===== config.mk =====
export PLATFORM = ihp-sg13g2
export DESIGN_NAME = writeback_arbiter
export DESIGN_NICKNAME = d
export VERILOG_FILES = /design/src/rtl/writeback_arbiter.sv
export SDC_FILE = /design/constraint.sdc
export NUM_CORES = 1
export LEC_CHECK = 0
export BUFFER_PORTS_ARGS = -buffer_cell sg13g2_buf_2
export CORE_UTILIZATION = 30
export DETAILED_ROUTE_END_ITERATION = 8
export GPL_ROUTABILITY_DRIVEN = 0
export PLACE_DENSITY = 0.6
export RECOVER_POWER = 100
export SYNTH_ARGS = -nofsm -noshare
export SYNTH_HDL_FRONTEND = slang
export SYNTH_SLANG_ARGS = --single-unit

===== constraint.sdc =====
create_clock -name clk -period 1.5 [get_ports clk]
set_input_delay 0.075 -clock clk [delete_from_list [all_inputs] [get_ports clk]]
set_output_delay 0.075 -clock clk [all_outputs]
set_load 0.1 [all_outputs]

===== src/rtl/writeback_arbiter.sv =====
// Two-requester writeback arbiter feeding one register-file write port.
// Optional macro WB_RR_ARB_EN selects round-robin on conflict; otherwise req0 has fixed priority.
module writeback_arbiter #(
  parameter int CNT_W = 16
) (
  input  logic             clk,
  input  logic             rst,
  input  logic             hold,
  input  logic             req0_valid,
  input  logic             req1_valid,
  input  logic [4:0]       req0_reg,
  input  logic [4:0]       req1_reg,
  input  logic [31:0]      req0_value,
  input  logic [31:0]      req1_value,
  output logic             req0_ready,
  output logic             req1_ready,
  output logic [4:0]       wb,
  output logic [31:0]      wbValue,
  output logic             regWrite,
  output logic             last_grant,
  output logic [CNT_W-1:0] conflict_count
);

  logic             r_last_grant;
  logic [4:0]       r_wb;
  logic [31:0]      r_wb_value;
  logic             r_reg_write;
  logic [CNT_W-1:0] r_conflict_cnt;

  logic        w_gnt0;
  logic        w_gnt1;
  logic        w_both;
  logic        w_xfer;
  logic [4:0]  w_win_reg;
  logic [31:0] w_win_value;
  logic        w_conflict;

  function automatic logic [CNT_W-1:0] sat_inc(input logic [CNT_W-1:0] c);
    if (&c) return c;
    return c + {{(CNT_W-1){1'b0}}, 1'b1};
  endfunction

  // Grant decision: depends only on valid/hold/rst and the previous winner.
  always_comb begin
    w_gnt0 = 1'b0;
    w_gnt1 = 1'b0;
    w_both = req0_valid & req1_valid;
    if (!rst && !hold) begin
      if (w_both) begin
`ifdef WB_RR_ARB_EN
        w_gnt0 = r_last_grant;
        w_gnt1 = ~r_last_grant;
`else
        w_gnt0 = 1'b1;
`endif
      end else begin
        w_gnt0 = req0_valid;
        w_gnt1 = req1_valid;
      end
    end
  end

  assign w_xfer      = w_gnt0 | w_gnt1;
  assign w_win_reg   = w_gnt1 ? req1_reg   : req0_reg;
  assign w_win_value = w_gnt1 ? req1_value : req0_value;
  assign w_conflict  = w_both & ~hold;

  // Register-file write stage; reg 0 transfers are consumed but never written.
  always_ff @(posedge clk) begin
    if (rst) begin
      r_last_grant   <= 1'b1;
      r_wb           <= '0;
      r_wb_value     <= '0;
      r_reg_write    <= 1'b0;
      r_conflict_cnt <= '0;
    end else begin
      r_reg_write <= 1'b0;
      if (w_xfer) begin
        r_last_grant <= w_gnt1;
        if (w_win_reg != 5'd0) begin
          r_wb        <= w_win_reg;
          r_wb_value  <= w_win_value;
          r_reg_write <= 1'b1;
        end
      end
      if (w_conflict) r_conflict_cnt <= sat_inc(r_conflict_cnt);
    end
  end

  assign req0_ready     = w_gnt0;
  assign req1_ready     = w_gnt1;
  assign wb             = r_wb;
  assign wbValue        = r_wb_value;
  assign regWrite       = r_reg_write;
  assign last_grant     = r_last_grant;
  assign conflict_count = r_conflict_cnt;

endmodule


==> out/metrics.csv, run 1 <==
stage;metric;value;unit
die;die_h;170;um
cells_and_area;final_area;7210;um2
synthesis;yosys_warnings;1;
detailed_routing;metal3_length;5880;um
global_routing;metal4_usage;0;%
synthesis;synth.distinct_cells;28;
critical_path;required;1.63;ns
sta;hold_slack;0.108;ns
sta;worst_pin_slew;0.450;ns
sta;drv_slew;0;
clocking;cts.path.max_buffers;2;
power_and_ir_drop;p_seq_share;63.1;%
sta;hold_violations;0;
sta;skew;0.00511;ns
synthesis;synth_area;5490;um2
die;rows;35;
critical_path;cp-start-kind;register;
die;ioPinCount;136;
power_and_ir_drop;power.leakage;689;nW
critical_path;r2r-start;conflict_count[8];
sta;fin_setup_tns;0;ns
global_routing;grt_max_degree;9;
global_routing;grt_pass1_vias;2883;
sta;fin_crit;1.34;ns
worst_hold_path;min_path_type;in -> reg;
power_and_ir_drop;sw_frac_of_total;23.3;%
detailed_routing;vias;2503;
cells_and_area;drive_gt1_share;18.5;%
detailed_routing;dr.pass1.iters;4;
clocking;cts_max_level;3;
global_routing;gr-usage-metal3;10.4;%
power_and_ir_drop;power;3.32;mW
clocking;cts_tree;done;
die;core;17800;um2
critical_path;cp_max_fo;6;
clocking;hold_buffers;0;
global_routing;grt.busiest_layer;Metal2;
critical_path;arrival;1.47;ns
cells_and_area;mostFrequentLayoutCells;buf_1, mux2_1, buf_2;
clocking;postCtsSetupBuffers;0;
placement;io_buffers;135;
clocking;path_clk_slew;0.06;ns
detailed_routing;wl_per_cell;25.0;um
power_and_ir_drop;ir_drop;2.37;mV
synthesis;synth_flop_cell;dfrbpq_1;
power_and_ir_drop;p_per_area;461;nW/um2
power_and_ir_drop;clockPowerShare;18.2;%
cells_and_area;diodes;0;
power_and_ir_drop;intPower;2.55;mW
sta;relSlewSlack;82.1;%
synthesis;syn_inst;281;
cells_and_area;fin_cells;498;
die;initial_utilization;30.7;%
power_and_ir_drop;p_sw;0.776;mW
critical_path;critPathKind;reg -> reg;
power_and_ir_drop;comb_power_share;18.8;%
detailed_routing;wl_metal4;90;um
sta;setup_ws;0.156;ns
detailed_routing;drcViolationCount;0;
placement;place_inst;482;
sta;fmax;744;MHz
placement;post_dp_cell_area;7180;um2
critical_path;critPathLaunch;conflict_count[8];
global_routing;globalRoutemetal2Util;13.5;%
detailed_routing;wl_metal2;6460;um
placement;dp_slack;0.217;ns
critical_path;end_kind;register;
synthesis;synth.avg_cell_area;19.5;um2
clocking;clk_latency;0.24;ns
worst_hold_path;min-delay-start;req1_reg[0];
cells_and_area;final_common_cell;buf_1;
detailed_routing;viasPerCell;5.03;
clocking;clock-sinks;55;
sta;rsz0062_at_grt;no;
run_status;status;finished, final reports clean;
global_routing;grt_usage;5.90;%
synthesis;yosys_register_bits;55;
die;die_area;29000;um2
detailed_routing;routed_wirelength;12400;um
job;cap_violations;0;
sta;drv_fanout;0;
die;die_w;170;um
global_routing;grt_pass1_wl;19100;um
detailed_routing;antenna_left;0;
synthesis;ys_seq_area_share;49.1;%
clocking;cts-root-buf;buf_4;
cells_and_area;final_nets;572;
clocking;cts_buffers;9;
detailed_routing;drtIter0Drc;60;
global_routing;grt_antenna_before_repair;0;
cells_and_area;area_growth;31.4;%
sta;post-route-period-util;89.6;%
global_routing;gr-total-overflow;0;
die;tap_cells;0;
placement;place_hpwl;10400;um
sta;setup_viol;0;
critical_path;ff2ff_setup_slack;0.16;ns
clocking;ctsResizeCount;0;
cells_and_area;utilization;40.4;%
[sequential cells by signal, indices dropped and copies added, names as in the netlist]
signal,cells
wbValue,32
conflict_count,16
wb,5
last_grant,1
regWrite,1
[synth_stat cells, drive strengths merged (3+ instances only)]
library cell | number | area share [%]
nor4 | 4 | 0.99
dfrbpq | 55 | 49
buf | 17 | 3.3
mux2 | 77 | 25
o21ai | 6 | 0.99
nor2b | 42 | 6.9
a21o | 6 | 1.4
a21oi | 10 | 1.7
nand2b | 5 | 0.83
nand3 | 3 | 0.50
or3 | 3 | 0.69
inv | 10 | 0.99
nand2 | 6 | 0.79
nor3 | 13 | 2.4
nor2 | 15 | 2.1
nand4 | 3 | 0.60
[logic make-up after synthesis]
| kind of cell | share of synthesized area [%] |
|---|---|
| buffers and inverters | 4.33 |
| flip-flops | 49.1 |
| AO/OA/AOI/OAI | 4.23 |
| AND/OR/NAND/NOR | 16.7 |
| other | 0.132 |
| multiplexers | 25.5 |
[routing by layer]
metal / vias up / part of all wire, %
Metal5: - / 0
Metal2: 1091 / 52
Metal4: 0 / 0.72
Metal1: 1388 / -
Metal3: 24 / 47
[worst paths after layout]
path / end / cells past startpoint
max: conflict_count[12] / 4
min: wb[0] / 3
max reg2reg: conflict_count[12] / 4
min reg2reg: conflict_count[1] / 1
[power groups by stage]
| stage | clock network [mW] | logic, mW | registers [mW] |
|---|---|---|---|
| finish | 0.604 | 0.623 | 2.10 |
| global route | 0.703 | 0.661 | 2.10 |
| CTS | 0.643 | 0.653 | 2.10 |
| detailed placement | 0 | 0.651 | 2.13 |
| global placement | 0 | 0.645 | 2.13 |
| floorplan | 0 | 0.200 | 2.40 |
[cell type report]
cell class / instances / area [um2]
Fill cell: 1153 / 10600
Sequential cell: 55 / 2700
Tie cell: 55 / 399
Multi-Input combinational cell: 198 / 2530
Clock inverter: 1 / 5.44
Inverter: 10 / 54.4
Timing Repair Buffer: 164 / 1340
Clock buffer: 15 / 174
[worst max-delay path, cell delays in order, from the launching register on]
cell and delay (ns):
dfrbpq_1 0.22, nand4_1 0.26, or4_1 0.35, nor4_1 0.21
mux2_1 0.20
No activity file was read; power rests on OpenSTA's default activity.
==> inputs of run 2 (changes only) <==
SETUP_SLACK_MARGIN = 0.5   (was default)
==> out/metrics.csv, run 2 (synthesis results as in run 1) <==
stage;metric;value;unit
run_status;status;finished, final reports clean;
detailed_routing;metal3_length;5900;um
worst_hold_path;min_to;last_grant;
clocking;cts_buffers;9;
detailed_routing;viasPerCell;4.91;
critical_path;end_kind;register;
clocking;cts-root-buf;buf_4;
critical_path;arrival;1.29;ns
sta;fin_setup_tns;0;ns
sta;post-route-period-util;78.3;%
clocking;clock-sinks;55;
die;initial_utilization;30.7;%
die;rows;35;
sta;drv_fanout;0;
job;cap_violations;0;
die;core;17800;um2
sta;fmax;852;MHz
cells_and_area;num-fill-cells;1164;
sta;relSlewSlack;81.9;%
worst_hold_path;min-delay-start;rst;
critical_path;cp_max_fo;8;
detailed_routing;antenna_left;0;
sta;drv_slew;0;
global_routing;gr-total-overflow;0;
power_and_ir_drop;intPower;2.54;mW
sta;hold_violations;0;
worst_hold_path;hold_depth;2;
die;ioPinCount;136;
global_routing;grt_max_degree;9;
global_routing;grt_antenna_before_repair;0;
sta;rsz0062_at_grt;yes;
cells_and_area;final_nets;589;
power_and_ir_drop;p_sw;0.772;mW
detailed_routing;wl_metal2;6900;um
power_and_ir_drop;p_per_area;449;nW/um2
cells_and_area;area_growth;34.5;%
critical_path;reg2reg_depth;7;
sta;setup_viol;0;
critical_path;r2r-start;conflict_count[5];
clocking;hold_buffers;0;
clocking;cts_tree;done;
clocking;clk_latency;0.23;ns
detailed_routing;routed_wirelength;12800;um
cells_and_area;final_common_cell;buf_1;
detailed_routing;dr.pass1.iters;4;
detailed_routing;vias;2525;
critical_path;critPathKind;in -> reg;
critical_path;cp-start-kind;primary input;
power_and_ir_drop;comb_power_share;18.8;%
cells_and_area;diodes;0;
detailed_routing;wl_per_cell;25.0;um
global_routing;grt_usage;5.99;%
die;tap_cells;0;
power_and_ir_drop;power.leakage;677;nW
clocking;cts.path.max_buffers;2;
cells_and_area;mostFrequentLayoutCells;buf_1, buf_2, mux2_1;
die;die_w;170;um
detailed_routing;wl_metal4;44;um
detailed_routing;drcViolationCount;0;
power_and_ir_drop;ir_drop;5.03;mV
power_and_ir_drop;p_seq_share;63.3;%
power_and_ir_drop;sw_frac_of_total;23.3;%
sta;skew;0.00277;ns
detailed_routing;drtIter0Drc;111;
placement;io_buffers;135;
clocking;cts_max_level;3;
die;die_h;170;um
cells_and_area;drive_gt1_share;21.6;%
critical_path;required;1.62;ns
worst_hold_path;min_path_type;in -> reg;
placement;place_hpwl;10400;um
global_routing;grt_pass1_wl;19300;um
power_and_ir_drop;power;3.31;mW
sta;fin_crit;1.17;ns
power_and_ir_drop;clockPowerShare;17.9;%
critical_path;ff2ff_setup_slack;0.35;ns
cells_and_area;largest_register_ffs;32;
global_routing;grt_pass1_vias;2828;
sta;worst_pin_slew;0.455;ns
critical_path;r2r-end;conflict_count[8];
die;die_area;29000;um2
clocking;path_clk_slew;0.05;ns
run 2: how the worst max path moves through the flow:
stage                      start  depth (start not counted)                  to  slack (ns)
6_report                    hold                          8          wbValue[9]        0.33
5_1_grt        conflict_count[5]                          7   conflict_count[8]        0.21
4_1_cts        conflict_count[8]                          4  conflict_count[12]        0.38
3_5_place_dp                hold                          8         wbValue[14]        0.20
3_3_place_gp         req1_reg[0]                          7          wbValue[1]        0.25
2_1_floorplan  conflict_count[5]                          5  conflict_count[12]        0.22
run 2: per-layer routing:
metal   up-vias  GRT usage (%)  share of wire, %
Metal5        -              0                 0
Metal4        0              0              0.34
Metal2     1083           14.2                54
Metal1     1430              -                 -
Metal3       12           10.1                46
run 2: per-stage QoR:
step | area [um2] | cells | util (%) | setup slack, ns | hold WS (ns)
after floorplan | 5960 | 335 | - | 0.216 | 0.265
after global placement | 7150 | 475 | 40.1 | 0.255 | 0.287
after detailed placement | 7170 | 477 | 40.2 | 0.200 | 0.303
after CTS | 7530 | 512 | 42.2 | 0.382 | 0.0548
after global routing | 7380 | 514 | 41.4 | 0.213 | 0.0412
final | 7380 | 514 | 41.4 | 0.326 | 0.0700
run 2: worst max-delay path, cell delays in order:
cell      delay [ns]
buf_1           0.06
nand2b_1        0.10
nor3_1          0.13
buf_1           0.23
buf_1           0.15
buf_1           0.22
mux2_1          0.21
mux2_1          0.11
run 2: layout make-up:
class | count | area, um2 | share of cell area [%]
clock buffers | 14 | 167 | 2.26
clock inverters | 1 | 5.44 | 0.0738
inverters | 10 | 54.4 | 0.738
multi-input cells | 198 | 2550 | 34.6
flip-flops and latches | 55 | 2720 | 36.9
tie cells | 55 | 399 | 5.41
repair buffers | 181 | 1480 | 20.1
run 2: repair_timing:
action,CTS,global route
resized for setup,6,11
endpoints found under the setup margin,25,33
setup buffers,20,2
pin swaps,11,8
run 2: power groups by stage:
stage | Sequential, mW | Combinational, mW | Clock [mW]
detailed placement | 2.13 | 0.646 | 0
CTS | 2.10 | 0.647 | 0.630
finish | 2.10 | 0.623 | 0.593
floorplan | 2.41 | 0.202 | 0
global placement | 2.13 | 0.639 | 0
global route | 2.10 | 0.658 | 0.687
==> inputs of run 3 (changes only) <==
clock period = 1.1 ns   (was 1.5 ns; I/O delays follow)
==> out/metrics.csv, run 3 (synthesis results as in run 1) <==
stage;metric;value;unit
clocking;clk_latency;0.24;ns
placement;place_inst;492;
cells_and_area;final_area;9860;um2
sta;fin_setup_tns;0;ns
cells_and_area;fin_cells;555;
placement;post_dp_cell_area;7520;um2
cells_and_area;drive_gt1_share;36.9;%
die;initial_utilization;30.7;%
cells_and_area;largest_register_ffs;32;
global_routing;grt_max_degree;9;
critical_path;cp_slowest_cell;or4_1;
critical_path;crit_cells;4;
placement;dp_slack;0.0124;ns
sta;hold_slack;0.0948;ns
clocking;hold_buffers;0;
critical_path;cp-start-kind;register;
power_and_ir_drop;p_per_area;505;nW/um2
detailed_routing;routed_wirelength;14000;um
detailed_routing;antenna_left;0;
power_and_ir_drop;power;4.98;mW
critical_path;cp_max_fo;4;
die;die_h;170;um
critical_path;cpPeakStageDelay;0.28;ns
cells_and_area;diodes;0;
global_routing;grt_pass1_wl;20500;um
sta;worst_pin_slew;0.434;ns
global_routing;grt_antenna_before_repair;0;
critical_path;cp_top_family;simple AND/OR/NAND/NOR gates;
clocking;cts_buffers;9;
sta;setup_ws;0.00274;ns
cells_and_area;final_nets;629;
clocking;clock-sinks;55;
die;tap_cells;0;
global_routing;grt_usage;6.37;%
sta;relSlewSlack;82.7;%
detailed_routing;vias;2721;
clocking;cts-root-buf;buf_4;
worst_hold_path;min_path_type;in -> reg;
clocking;path_clk_slew;0.06;ns
sta;rsz0062_at_grt;yes;
sta;post-route-period-util;99.8;%
critical_path;end_kind;register;
die;rows;35;
detailed_routing;drtIter0Drc;82;
detailed_routing;viasPerCell;4.90;
critical_path;required;1.23;ns
cells_and_area;area_growth;79.7;%
critical_path;crit_path_cell_trace;nand3_1 > or4_1 > nor4_2 > mux2_1;
clocking;cts.path.max_buffers;2;
sta;setup_viol;0;
global_routing;gr-total-overflow;0;
cells_and_area;final_common_cell;buf_2;
worst_hold_path;hold_depth;3;
critical_path;critPathKind;reg -> reg;
clocking;cts_tree;done;
placement;io_buffers;135;
placement;place_hpwl;10400;um
detailed_routing;drcViolationCount;0;
clocking;cts_max_level;3;
run_status;status;finished, final reports clean;
die;core;17800;um2
job;cap_violations;0;
critical_path;reg2reg_depth;4;
cells_and_area;mostFrequentLayoutCells;buf_2, mux2_1, buf_1;
power_and_ir_drop;power.leakage;612;nW
critical_path;arrival;1.23;ns
cells_and_area;utilization;55.3;%
die;die_area;29000;um2
detailed_routing;wl_per_cell;25.2;um
detailed_routing;dr.pass1.iters;4;
cells_and_area;num-fill-cells;952;
die;ioPinCount;136;
sta;drv_fanout;0;
power_and_ir_drop;ir_drop;5.15;mV
die;die_w;170;um
sta;fin_crit;1.10;ns
global_routing;grt_pass1_vias;3057;
critical_path;worst-path-buf-inv;0;
sta;drv_slew;0;
sta;skew;0.00316;ns
sta;hold_violations;0;
sta;fmax;911;MHz
[run 3: changes by cell type in the layout (fill, tap and decap cells not counted), moves of 4 or more]
cell | before | now
buf_16 | 0 | 46
buf_1 | 105 | 71
buf_8 | 1 | 21
dfrbpq_1 | 40 | 30
dfrbpq_2 | 15 | 25
buf_2 | 79 | 87
nor3_1 | 11 | 7
nor3_2 | 2 | 6
[run 3: layout make-up]
| type | count | area (um2) | area share [%] |
|---|---|---|---|
| Multi-Input combinational cell | 198 | 2610 | 26.5 |
| Inverter | 10 | 59.9 | 0.607 |
| Timing Repair Buffer | 221 | 3870 | 39.3 |
| Clock buffer | 15 | 174 | 1.77 |
| Sequential cell | 55 | 2740 | 27.8 |
| Tie cell | 55 | 399 | 4.05 |
| Clock inverter | 1 | 5.44 | 0.0552 |
[run 3: power by group]
| group | internal, mW | switching (mW) |
|---|---|---|
| clock network | 0.366 | 0.462 |
| registers | 2.84 | 0.0798 |
| logic | 0.631 | 0.598 |
[run 3: final timing paths]
path	start	to	slack (ns)
hold / removal	req1_value[27]	wbValue[27]	0.09
setup reg to reg	conflict_count[2]	conflict_count[12]	0.003
setup / recovery	conflict_count[2]	conflict_count[12]	0.003
hold reg to reg	conflict_count[13]	conflict_count[13]	0.33
[run 3: worst min-delay path, delay by kind of cell]
kind / cells / cell delay [ns]
multiplexers: 2 / 0.17
buffers and inverters: 1 / 0.05
[run 3: what timing repair did]
item | in CTS | in global routing
setup endpoints to repair | 110 | 111
pin swaps | 7 | 9
setup buffers | 37 | 10
gates resized for setup | 202 | 43
[run 3: metal layers]
metal	up-vias	wire length (um)	global-route usage (%)
Metal1	1505	-	-
Metal2	1200	7330	14.7
Metal3	16	6600	11.1
Metal4	0	75	0
Metal5	-	0	0
